===== config.mk =====
export PLATFORM = ihp-sg13g2
export DESIGN_NAME = product_accumulator
export DESIGN_NICKNAME = d
export VERILOG_FILES = /design/src/rtl/product_accumulator.sv
export SDC_FILE = /design/constraint.sdc
export NUM_CORES = 1
export LEC_CHECK = 0
export ABC_AREA = 1
export BUFFER_PORTS_ARGS = -buffer_cell sg13g2_buf_2
export CAP_MARGIN = 10
export CORE_ASPECT_RATIO = 0.9
export CORE_MARGIN = 30
export CORE_UTILIZATION = 50
export DETAILED_ROUTE_END_ITERATION = 8
export MAX_ROUTING_LAYER = Metal4
export PLACE_DENSITY = 0.77
export RECOVER_POWER = 100
export SYNTH_ARGS = -nofsm -noshare
export SYNTH_HDL_FRONTEND = slang
export SYNTH_SLANG_ARGS = --single-unit
export TNS_END_PERCENT = 1

===== constraint.sdc =====
create_clock -name clk -period 2.5 [get_ports clk]
set_input_delay 0.125 -clock clk [delete_from_list [all_inputs] [get_ports clk]]
set_output_delay 0.125 -clock clk [all_outputs]
set_load 0.02 [all_outputs]

===== src/rtl/product_accumulator.sv =====
// Product accumulator: sums a job of len unsigned 8-bit products into an
// ACC_WIDTH-bit accumulator with a sticky carry-out flag, then holds the
// result under a valid/ready handshake.
module product_accumulator #(
    parameter int unsigned ACC_WIDTH = 16
) (
    input  logic                 clk,
    input  logic                 rst_n,
    input  logic                 clear,
    input  logic                 start,
    input  logic [3:0]           len,
    input  logic                 in_valid,
    output logic                 in_ready,
    input  logic [7:0]           in_product,
    output logic                 out_valid,
    input  logic                 out_ready,
    output logic [ACC_WIDTH-1:0] out_sum,
    output logic                 out_ovf,
    output logic                 busy
);

    typedef enum logic [1:0] {
        StIdle,
        StAccum,
        StDone
    } state_e;

    state_e               state_q, state_d;
    logic [ACC_WIDTH-1:0] acc_q, acc_d;
    logic                 ovf_q, ovf_d;
    logic [3:0]           rem_q, rem_d;
    logic [ACC_WIDTH:0]   sum_ext;

    // One extra bit captures the carry out of the accumulator MSB.
    assign sum_ext = {1'b0, acc_q} + {{(ACC_WIDTH - 7){1'b0}}, in_product};

    // State and datapath registers.
    always_ff @(posedge clk or negedge rst_n) begin
        if (!rst_n) begin
            state_q <= StIdle;
            acc_q   <= '0;
            ovf_q   <= 1'b0;
            rem_q   <= 4'd0;
        end else begin
            state_q <= state_d;
            acc_q   <= acc_d;
            ovf_q   <= ovf_d;
            rem_q   <= rem_d;
        end
    end

    // Next-state and datapath update; clear overrides everything else.
    always_comb begin
        state_d = state_q;
        acc_d   = acc_q;
        ovf_d   = ovf_q;
        rem_d   = rem_q;
        if (clear) begin
            state_d = StIdle;
            acc_d   = '0;
            ovf_d   = 1'b0;
            rem_d   = 4'd0;
        end else begin
            case (state_q)
                StIdle: begin
                    if (start) begin
                        acc_d = '0;
                        ovf_d = 1'b0;
                        if (len == 4'd0) begin
                            state_d = StDone;
                        end else begin
                            rem_d   = len;
                            state_d = StAccum;
                        end
                    end
                end
                StAccum: begin
                    if (in_valid) begin
                        acc_d = sum_ext[ACC_WIDTH-1:0];
                        ovf_d = ovf_q | sum_ext[ACC_WIDTH];
                        rem_d = rem_q - 4'd1;
                        if (rem_q == 4'd1) begin
                            state_d = StDone;
                        end
                    end
                end
                StDone: begin
                    if (out_ready) begin
                        state_d = StIdle;
                    end
                end
                default: begin
                    state_d = StIdle;
                end
            endcase
        end
    end

    // Handshake outputs decode registered state only.
    always_comb begin
        in_ready  = (state_q == StAccum);
        out_valid = (state_q == StDone);
        busy      = (state_q != StIdle);
        out_sum   = acc_q;
        out_ovf   = ovf_q;
    end

endmodule


After elaboration in Yosys (flattened, before gate mapping). Cells that the tools add are included.

Add/subtract/negate cells: 2. Eq/ne operators: 8. Muxes and demuxes: 20. Bitwise gates (word level): 1. Reductions and logical operators: 7.

Operators with widths (number): $mux 16 (3); $pmux 16 s2 (1); $add 16x8->17 (1); $mux 4 (4); $mux 2 (6); $ne 3x3->1 const B (3); $pmux 4 s2 (1); $reduce_and 4->1 (2); $ne 3x2->1 const B (2); $pmux 2 s3 (1); $eq 4x1->1 const B (1); $logic_not 4->1 (1); $sub 4x1->4 const B (1); $mux 1 (3); $reduce_and 3->1 (1); $reduce_bool 3->1 (1); $eq 2x1->1 const B (1); $eq 2x2->1 const B (1); $logic_not 2->1 (1); $pmux 1 s2 (1); $reduce_bool 2->1 (1); $or 1x1->1 (1).

Bits in registers: 23. Input port bits: 18. Output and inout port bits: 20. Logic and storage cells: 42.

Longest topological paths before layout. Gate-level depths: netlist of the first run.

Depth after elaboration: 5. Depth in mapped cells: 15. Gate-level depth less buffers: 15.

Least setup slack after synthesis of the first run. OpenSTA, ideal clock, no wires.

Path type: register to register. From: register acc_q[0], in the netlist out_sum[0]. To: register acc_q[10], in the netlist out_sum[10]. Setup time: 119 ps. Arrival time: 1303 ps. Required time: 2381 ps. Path slack: 1078 ps. Cell stages (with the launch flop): 16. Path buffers: 0. Clock period less this slack: 1422 ps. Cells stage by stage: dfrbpq_1 > nand2_2 > o21ai_1 > nand2_2 > nand2_2 > nand2_2 > nand2_2 > nand2_2 > nand2_2 > nand3_1 > nand2_2 > nand3_1 > nor2_2 > and2_1 > nor2_1 > nor2b_2.

Longest elaborated chain between the ends: 4.

RTL lines: start, declared (line 29) `logic [ACC_WIDTH-1:0] acc_q, acc_d;`; start signal, assigned (line 41) `acc_q <= '0;`; start signal, assigned (line 46) `acc_q <= acc_d;`; $add 16x8->17 (line 35) `assign sum_ext = {1'b0, acc_q} + {{(ACC_WIDTH - 7){1'b0}}, in_product};`; $mux 16 (line 78) `if (in_valid) begin`; $pmux 16 s2 (line 64) `case (state_q)`; $mux 16 (line 58) `if (clear) begin`.

No other way between the ends. The select of a mux whose other input is x is not followed. A chain may end at the register's enable or synchronous reset.

Final worst setup path of the first run. Ends and elaborated chain as after synthesis.

==> metrics.md, run 1 <==
| Metric | Value |
|---|---|
| Number of core rows | `17` |
| GRT Resource Usage Total | `5.931%` |
| Routed wl Metal4 | `87 microns` |
| Initial DRT Pass Iterations | `4` |
| Outcome | `completed` |
| Yosys top cell area share | `44.33%` |
| CTS tree | `done` |
| TAP cells | `0` |
| Reg clk slew, reported paths | `0.04 ns` |
| Final wirelength | `5094 microns` |
| Worst Skew | `0.003519 ns` |
| Most frequent CP cell | `nand2_1` |
| Leakage power | `123.7 nW` |
| Cell Area, Synth | `0.002542 sq mm` |
| CP endpoint | `out_sum[10]$_DFFE_PN0P_` |
| Hold-fix buffers at CTS | `0` |
| DIE HEIGHT | `127.6 microns` |
| Prevailing post-synth register cell | `dfrbpq_1` |
| Skew-Pair Late Insertion Delay | `0.19 ns` |
| Synth area leaders | `dfrbpq_1 44%, nand2_1 9.1%, inv_1 6.9%` |
| Syn nets | `209` |
| Max Clk Rate | `572.6 MHz` |
| Die W | `135.2 microns` |
| Initial core utilization | `52.83%` |
| Final net count | `257` |
| Largest area contributor in the netlist | `dfrbpq_1` |
| Final setup violation count | `0` |
| Fin cells | `238` |
| R2R Path Start | `out_sum[0]$_DFFE_PN0P_` |
| Mean Syn Cell Area | `13.31 sq um` |
| Core ar. | `0.004812 sq mm` |
| WP depth | `15` |
| Vias in the first global route | `1,384` |
| Pins over their fanout limit | `0` |
| H-tree levels | `2` |
| Top cells by count, synth | `32 x inv_1, 32 x nand2_1, 23 x dfrbpq_1` |
| Fin. max-slew vios | `0` |
| Resized cells post-CTS | `0` |
| Largest stage delay, worst path | `0.20 ns` |
| Metal3 WL | `2287 microns` |
| # IOs | `38` |
| Max-cap viol count | `0` |
| Slowest stage cell, crit path | `dfrbpq_1` |
| RSZ-0062 raised after global routing | `no` |
| Global route total overflow | `0` |
| Drt wl/cell | `21.40 microns` |
| I/O Buffers | `37` |
| Min-delay worst type | `input pin to async pin` |
| R2R Path End | `out_sum[10]$_DFFE_PN0P_` |
| CTS Buf Count | `5` |
| Cells after Synth | `191` |
| Post-route DRC | `0` |
| Largest net degree at the start of global routing | `9` |
| Critical Path End Type | `flop` |
| WS Path Type | `flop to flop` |
| Die area | `0.01725 sq mm` |
| P&R area growth vs syn | `14.49%` |
| Max-slew headroom | `91.19%` |
| Ratio of cells with drive above 1 in the final layout | `9.664%` |
| R2R depth | `15` |
| Worst Tran Pin Value | `0.2209 ns` |
| Initial antenna violation count | `0` |
| Cell family with most CP delay | `simple AND/OR/NAND/NOR gates` |
| Final worst-path cycle share | `69.85%` |
| RD Place Congestion | `0.6571` |
| Launch point of the worst path | `out_sum[0]$_DFFE_PN0P_` |
| Tmin final | `1.746 ns` |
| Post-synthesis sequential area ratio | `44.33%` |
| Core Util, Final | `60.48%` |
| DR vias/cell | `5.534` |
| CP required | `2.57 ns` |
| Distinct cells, synth | `25` |
| DR iter-0 viols | `88` |
| CP cell instances | `nand2_1 > o21ai_1 > nand2_1 > nand2_1 > nand2_1 > nand2_1 > nand2_1 > nand2_1 > nand3_1 > nand2_1 > nand3_1 > nor2_1 > and2_1 > nor2_1 > nor2b_2` |
| Power per cell area | `389.3 mW/mm^2` |
| Clock sinks | `23` |
| Wl on Metal2 | `2719 microns` |
| Number of inserted diodes | `0` |
| CTS root buffer | `buf_4` |
| Max Root-Sink Buffers | `2` |
| Global-route wire length before repair | `8208 microns` |
| Post-detail-place hpwl | `4282 microns` |
| Final Hold Fails | `0` |
| DRT antenna net count | `0` |
| Buf+Inv Stages, Crit Path | `0` |
| Startpoint types | `flop` |
| Worst EP arrival | `1.82 ns` |
| Post-CTS setup buffer count | `0` |
| Peak supply drop | `5467 uV` |
| YS warnings | `1` |
| Seq cells post-synth | `23` |
| Worst Path Max Fanout | `5` |
| Flop-to-flop setup slack | `0.75 ns` |
| Placed Cells | `232` |
| Via count | `1,317` |
| Setup TNS | `0 ns` |
## stage by stage
stage               total power, mW  instance area (sq um)  worst slack, ns  hold WS (ns)
floorplan                    0.8920                   2542            1.078        0.2220
global placement              1.004                   2905           0.9944        0.2864
detailed placement            1.010                   2905           0.9864        0.2891
CTS                           1.159                   2983           0.9690       0.08883
global route                  1.203                   2910           0.4951       0.08661
finish                        1.133                   2910           0.7537        0.1034
## flip-flops by register name (all words and copies together) (netlist names)
name / count
out_ovf: 1
out_sum: 16
rem_q: 4
state_q: 2
## routing by layer
layer	vias to the layer above	share of wire (%)	GRT usage, %
Metal5	-	0	-
Metal4	0	1.7	0.05358
Metal3	18	45	7.097
Metal2	568	53	10.31
Metal1	731	-	-
## cells by family (layout without fill, tap and decap cells)
| logic type | Yosys count | after routing | share of synthesized area (%) |
|---|---|---|---|
| simple gates | 92 | 92 | 31.34 |
| xor+xnor | 6 | 6 | 3.426 |
| flops | 23 | 23 | 44.33 |
| compound gates | 35 | 35 | 13.13 |
| buf+inv | 35 | 82 | 7.781 |
## where the power goes
part           switching (mW)  internal (mW)
clock network          0.0770         0.0749
logic                   0.224          0.119
registers              0.0364          0.602
## layout by cell type (no fill, tap or decap)
| master | instances |
|---|---|
| dfrbpq_1 | 23 |
| and3_1 | 2 |
| inv_1 | 34 |
| buf_2 | 16 |
| o21ai_1 | 18 |
| nand4_1 | 4 |
| and2_1 | 2 |
| xor2_1 | 4 |
| nand2b_1 | 3 |
| buf_4 | 5 |
| nor4_1 | 1 |
| nor2b_2 | 2 |
| a21oi_1 | 12 |
| nand3_1 | 10 |
| nor2b_1 | 1 |
| nand3b_1 | 4 |
| xnor2_1 | 2 |
| a221oi_1 | 2 |
| nand2_1 | 40 |
| nor3_1 | 3 |
| nor2_1 | 20 |
| buf_1 | 27 |
| a22oi_1 | 3 |
## worst min-delay path by stage
stage | from | end
4_1_cts | rst_n | rem_q[2]$_DFFE_PN0P_
2_1_floorplan | rst_n | out_ovf$_DFFE_PN0P_
6_report | rst_n | rem_q[2]$_DFFE_PN0P_
3_5_place_dp | rst_n | rem_q[2]$_DFFE_PN0P_
3_3_place_gp | rst_n | rem_q[2]$_DFFE_PN0P_
5_1_grt | rst_n | rem_q[2]$_DFFE_PN0P_
## worst reg2reg max path, delay by kind of cell (launching register included)
family	cells	stage delay, ns
flops	1	0.20
compound gates	1	0.14
simple gates	14	1.28
## layout make-up
class,count,area (sq um)
Sequential cell,23,1127
Clock inverter,1,5.443
Timing Repair Buffer,43,341.1
Inverter,33,179.6
Fill cell,294,1901
Multi-Input combinational cell,133,1185
Clock buffer,5,72.58
(Power assumes the default switching activity.)
==> run 2, diff against run 1 <==
- CORE_UTILIZATION: 50 -> 49
- PLACE_DENSITY: 0.77 -> 0.79
- clock period: 2.5 -> 1.6 ns (I/O delays scaled with it)
==> run 2 against run 1 <==
  * Combinational power is 60% higher
  * Die area up 1.1%
  * Highest routed layer unchanged
  * Core utilization down 2.7 points
  * Via count grew 1.4%
  * Worst setup slack worse by 0.62 ns
  * Routed wire length is 2.8% higher
  * Critical path depth unchanged
==> metrics.md, run 2 (synthesis gave the netlist of run 1 again) <==
| Metric | Value |
|---|---|
| GR Layer Usage Metal4 | `0%` |
| Skew-Pair Late Insertion Delay | `0.19 ns` |
| Die W | `135.9 microns` |
| Largest stage delay, worst path | `0.20 ns` |
| DR vias/cell | `5.563` |
| CTS tree | `done` |
| Post-route DRC | `0` |
| Number of inserted diodes | `0` |
| Critical Path End Type | `flop` |
| Global-route wire length before repair | `8092 microns` |
| Final wirelength | `5238 microns` |
| P&R area growth vs syn | `16.56%` |
| GRT busiest layer | `Metal2` |
| Leakage power | `145.6 nW` |
| Most frequent CP cell | `nand2_2` |
| Vias in the first global route | `1,320` |
| Routed wl Metal4 | `65 microns` |
| Global route total overflow | `0` |
| Final Hold Fails | `0` |
| Core ar. | `0.005127 sq mm` |
| CTS Buf Count | `5` |
| GRT Resource Usage Total | `5.771%` |
| Largest register FFs | `16` |
| Final setup violation count | `0` |
| H-tree levels | `2` |
| Worst Path Max Fanout | `5` |
| DR iter-0 viols | `73` |
| Metal3 WL | `2548 microns` |
| Power, Total | `1.793 mW` |
| Wl on Metal2 | `2624 microns` |
| Final worst-path cycle share | `91.88%` |
| Initial antenna violation count | `0` |
| Flop-to-flop setup slack | `0.13 ns` |
| CTS root buffer | `buf_4` |
| R2R Path End | `out_sum[10]$_DFFE_PN0P_` |
| Max Clk Rate | `680.2 MHz` |
| Slowest stage cell, crit path | `dfrbpq_2` |
| Metal3 Use GR | `7.072%` |
| CP cell instances | `nand2_2 > o21ai_1 > nand2_2 > nand2_2 > nand2_2 > nand2_2 > nand2_2 > nand2_2 > nand3_1 > nand2_2 > nand3_1 > nor2_2 > and2_1 > nor2_1 > nor2b_2` |
| Max-slew headroom | `87.49%` |
| CP required | `1.67 ns` |
| Hold-fix buffers at CTS | `0` |
| R2R depth | `15` |
| Initial core utilization | `49.58%` |
| Drt wl/cell | `21.83 microns` |
| Worst Tran Pin Value | `0.3136 ns` |
| WP depth | `15` |
| Power per cell area | `605.1 mW/mm^2` |
| I/O Buffers | `37` |
| DRT antenna net count | `0` |
| Fin. max-slew vios | `0` |
| CP endpoint | `out_sum[10]$_DFFE_PN0P_` |
| Tmin final | `1.470 ns` |
| Clock sinks | `23` |
| Ratio of cells with drive above 1 in the final layout | `14.58%` |
| WS Path Type | `flop to flop` |
| Commonest non-fill, non-tap cell in the layout | `inv_1` |
| Reg clk slew, reported paths | `0.04 ns` |
| Via count | `1,335` |
| Die area | `0.01744 sq mm` |
| Max Root-Sink Buffers | `2` |
| RD Place Congestion | `0.6607` |
| Post-detail-place hpwl | `4303 microns` |
| Cell family with most CP delay | `simple AND/OR/NAND/NOR gates` |
| Outcome | `completed` |
| Initial DRT Pass Iterations | `4` |
| Buf+Inv Stages, Crit Path | `0` |
| Max-cap viol count | `0` |
| Launch point of the worst path | `out_sum[0]$_DFFE_PN0P_` |
| Worst EP arrival | `1.54 ns` |
| Startpoint types | `flop` |
| Most frequent cells in the layout | `33 x inv_1, 32 x nand2_1, 29 x buf_1, 21 x dfrbpq_1, 19 x nor2_1` |
| Setup TNS | `0 ns` |
| # IOs | `38` |
| R2R Path Start | `out_sum[0]$_DFFE_PN0P_` |
| Largest net degree at the start of global routing | `9` |
| Peak supply drop | `8552 uV` |
| DIE HEIGHT | `128.3 microns` |
| GRT Metal2 Usage | `9.858%` |
| Final net count | `259` |
| Pins over their fanout limit | `0` |
| Worst Skew | `0.006469 ns` |
| TAP cells | `0` |
| Number of core rows | `18` |
| Min-delay worst type | `input pin to flop` |
| RSZ-0062 raised after global routing | `no` |
-- run 2: power by group --
group	switching (mW)	internal [mW]	total (mW)
registers	0.0569	0.942	0.999
clock network	0.126	0.117	0.244
logic	0.358	0.192	0.550
total	0.541	1.25	1.79
-- run 2: how the worst min path moves through the flow --
stage / startpoint / endpoint / slack, ns / cells past startpoint
global placement: rst_n / rem_q[0]$_DFFE_PN0P_ / 0.29 / 1
floorplan: rst_n / out_ovf$_DFFE_PN0P_ / 0.18 / 0
global route: out_ready / state_q[1]$_DFFE_PN0P_ / 0.09 / 3
detailed placement: rst_n / rem_q[0]$_DFFE_PN0P_ / 0.29 / 1
CTS: rst_n / rem_q[0]$_DFFE_PN0P_ / 0.09 / 1
finish: in_product[0] / out_sum[0]$_DFFE_PN0P_ / 0.09 / 3
-- run 2: worst reg2reg max path, stage delays in order (launching register included) --
cell and delay, ns:
dfrbpq_2 0.20, nand2_2 0.07, o21ai_1 0.14, nand2_2 0.08
nand2_2 0.05, nand2_2 0.06, nand2_2 0.05, nand2_2 0.07
nand2_2 0.04, nand3_1 0.10, nand2_2 0.09, nand3_1 0.11
nor2_2 0.09, and2_1 0.11, nor2_1 0.05, nor2b_2 0.04
-- run 2: metal layers --
metal	up-vias	part of all wire [%]
Metal4	0	1.2
Metal2	589	50
Metal1	734	-
Metal3	12	49
Metal5	-	0
-- run 2: repair_timing --
item	in CTS	in global routing
setup buffers	0	2
gates resized for setup	0	2
endpoints found under the setup margin	0	7
-- run 2: per-stage QoR --
step / utilization, % / cells / instance area (sq um) / hold WS [ns] / worst slack, ns
final: 57.78 / 240 / 2963 / 0.09071 / 0.1299
after CTS: 58.17 / 238 / 2983 / 0.08501 / 0.07533
after floorplan: - / 191 / 2542 / 0.1770 / 0.1781
after global placement: 56.65 / 232 / 2905 / 0.2866 / 0.1792
after detailed placement: 56.65 / 232 / 2905 / 0.2858 / 0.1004
after global routing: 57.78 / 240 / 2963 / 0.09031 / 0.01060
-- run 2: area by class of cell --
| type | instances | area [sq um] |
|---|---|---|
| fillers | 306 | 2165 |
| multi-input cells | 133 | 1217 |
| flip-flops and latches | 23 | 1130 |
| repair buffers | 45 | 355.6 |
| inverters | 33 | 181.4 |
| clock buffers | 5 | 72.58 |
| clock inverters | 1 | 5.443 |
==> run 3, diff against run 2 <==
- ABC_AREA: 1 -> unset
- CORE_UTILIZATION: 49 -> 50
- PLACE_DENSITY: 0.79 -> 0.76
- clock period: 1.6 -> 1.63 ns (I/O delays scaled with it)
==> run 3 against run 2 <==
  * Clock skew fell by 0.0042 ns
  * Sequential cell count did not move
  * Synthesized cell count grew 4.7%
  * Critical path type unchanged
  * Largest power group unchanged
  * Highest routed layer unchanged
==> metrics.md, run 3 <==
| Metric | Value |
|---|---|
| Outcome | `completed` |
| RD Place Congestion | `0.6181` |
| Startpoint types | `flop` |
| Final wirelength | `5993 microns` |
| DRT antenna net count | `0` |
| Final setup violation count | `0` |
| Die W | `139.0 microns` |
| Final worst-path cycle share | `93.51%` |
| Post-route DRC | `0` |
| Skew-Pair Late Insertion Delay | `0.19 ns` |
| Max-slew headroom | `88.78%` |
| Critical Path End Type | `flop` |
| Largest area contributor in the netlist | `dfrbpq_1` |
| Initial antenna violation count | `0` |
| Cells after Synth | `200` |
| Worst Skew | `0.002226 ns` |
| Min-delay worst type | `input pin to flop` |
| Pins over their fanout limit | `0` |
| Drt wl/cell | `23.41 microns` |
| Prevailing post-synth register cell | `dfrbpq_1` |
| Largest net degree at the start of global routing | `9` |
| GRT Resource Usage Total | `6.147%` |
| Core ar. | `0.005356 sq mm` |
| Peak supply drop | `3180 uV` |
| Number of inserted diodes | `0` |
| Syn nets | `218` |
| Vias in the first global route | `1,572` |
| CTS tree | `done` |
| Distinct cells, synth | `29` |
| DP Area | `0.003217 sq mm` |
| Setup TNS | `0 ns` |
| Leakage power | `143.0 nW` |
| Yosys top cell area share | `40.10%` |
| Final Hold Fails | `0` |
| Number of core rows | `18` |
| Max Clk Rate | `656.1 MHz` |
| CP required | `1.71 ns` |
| Count leader, synth | `o21ai_1` |
| Mean Syn Cell Area | `14.05 sq um` |
| Final net count | `275` |
| Worst EP arrival | `1.60 ns` |
| WS Path Type | `flop to flop` |
| I/O Buffers | `37` |
| DIE HEIGHT | `131.1 microns` |
| DR iter-0 viols | `44` |
| Max Root-Sink Buffers | `2` |
| Cell Area, Synth | `0.002811 sq mm` |
| Reg clk slew, reported paths | `0.04 ns` |
| H-tree levels | `2` |
| # IOs | `38` |
| Global-route wire length before repair | `9388 microns` |
| Largest register FFs | `16` |
| DR vias/cell | `6.191` |
| Final Cell Area | `0.003262 sq mm` |
| CTS root buffer | `buf_4` |
| Max-cap viol count | `0` |
| Power per cell area | `504.1 mW/mm^2` |
| Global route total overflow | `0` |
| Seq cells post-synth | `23` |
| Initial core utilization | `52.47%` |
| Hold-fix buffers at CTS | `0` |
| Commonest non-fill, non-tap cell in the layout | `buf_1` |
| Fill cells | `303` |
| Initial DRT Pass Iterations | `4` |
| YS warnings | `1` |
| Synth area leaders | `dfrbpq_1 40%, o21ai_1 11%, nand2_1 5.7%` |
| Clock sinks | `23` |
| CTS Buf Count | `5` |
| Tmin final | `1.524 ns` |
| P&R area growth vs syn | `16.07%` |
| Die area | `0.01823 sq mm` |
| Via count | `1,585` |
| Fin. max-slew vios | `0` |
| Most frequent cells in the layout | `41 x buf_1, 33 x o21ai_1, 23 x dfrbpq_1, 22 x nand2_1, 16 x buf_2` |
| Resized cells post-CTS | `0` |
| Worst Tran Pin Value | `0.2814 ns` |
| Post-synthesis sequential area ratio | `40.10%` |
| Post-detail-place hpwl | `4955 microns` |
| TAP cells | `0` |
| Top cells by count, synth | `33 x o21ai_1, 23 x dfrbpq_1, 22 x nand2_1` |
| Worst Path Max Fanout | `6` |
| Ratio of cells with drive above 1 in the final layout | `8.594%` |
| RSZ-0062 raised after global routing | `no` |
==> run 3: changes by cell type in the layout (fill, tap and decap cells not counted), moves of 7 or more <==
| cell | before | now |
|---|---|---|
| nor2_1 | 19 | 12 |
| buf_1 | 29 | 41 |
| a22oi_1 | 3 | 10 |
| nand2_1 | 32 | 22 |
| a21o_1 | 0 | 8 |
| nand3_1 | 10 | 3 |
| nand2_2 | 8 | 0 |
| inv_1 | 33 | 11 |
| o21ai_1 | 18 | 33 |
==> run 3: cell families (layout without fill, tap and decap cells) <==
family | count (synthesis) | count (layout) | share of synthesized area [%]
xor gates and xnor gates | 7 | 7 | 3.616
AOI/OAI and AO/OA | 67 | 67 | 23.49
buffers and inverters | 17 | 73 | 4.391
and+or+nand+nor | 84 | 84 | 27.12
DFF | 23 | 23 | 40.10
muxes | 2 | 2 | 1.291
==> run 3: final cells by class <==
class	count	area [sq um]	area share [%]
inverters	10	54.43	1.669
repair buffers	57	442.7	13.57
multi-input cells	160	1560	47.83
clock buffers	5	72.58	2.225
flip-flops and latches	23	1127	34.54
clock inverters	1	5.443	0.1669
==> run 3: final timing paths <==
| check | start | slack, ns | cells after the start | to |
|---|---|---|---|---|
| worst min register to register | out_ovf$_DFFE_PN0P_ | 0.28 | 2 | out_ovf$_DFFE_PN0P_ |
| min in group asynchronous | rst_n | 0.24 | 1 | out_sum[13]$_DFFE_PN0P_ |
| worst min-delay path | in_product[0] | 0.1 | 3 | out_sum[0]$_DFFE_PN0P_ |
| worst max-delay path | out_sum[3]$_DFFE_PN0P_ | 0.11 | 9 | out_sum[14]$_DFFE_PN0P_ |
| worst max register to register | out_sum[3]$_DFFE_PN0P_ | 0.11 | 9 | out_sum[14]$_DFFE_PN0P_ |
| max in group asynchronous | rst_n | 1.12 | 2 | out_sum[1]$_DFFE_PN0P_ |
==> run 3: stage by stage <==
stage | power [mW] | std cells | util [%] | hold WS [ns] | setup WS [ns]
global route | 1.730 | 256 | 60.91 | 0.1087 | 0.01453
finish | 1.645 | 256 | 60.91 | 0.09729 | 0.1058
floorplan | 1.263 | 200 | - | 0.1785 | 0.1877
CTS | 1.664 | 255 | 61.52 | 0.09224 | 0.08030
detailed placement | 1.434 | 249 | 60.06 | 0.2747 | 0.09739
global placement | 1.423 | 249 | 60.06 | 0.2755 | 0.2152
==> run 3: critical path, cell delays in order, from the launching register on <==
cell and delay (ns):
dfrbpq_1 0.23, o21ai_1 0.10, a221oi_1 0.14, buf_1 0.13, a21oi_1 0.09, nor4_2 0.17
buf_1 0.14, nand4_1 0.17, a21o_1 0.14, a21o_1 0.11
==> run 3: repair_timing <==
| action | CTS | global route |
|---|---|---|
| endpoints found under the hold margin | 0 | 0 |
| setup buffers | 0 | 1 |
| endpoints found under the setup margin | 0 | 4 |
==> run 3: where the power goes <==
group	switching (mW)	internal (mW)	total, mW
registers	0.0525	0.878	0.930
clock network	0.118	0.115	0.233
logic	0.293	0.188	0.481
==> run 3: per-layer routing <==
metal | wire length (microns) | track usage (%)
Metal4 | 70 | 0
Metal5 | 0 | -
Metal2 | 3162 | 10.82
Metal3 | 2761 | 7.303
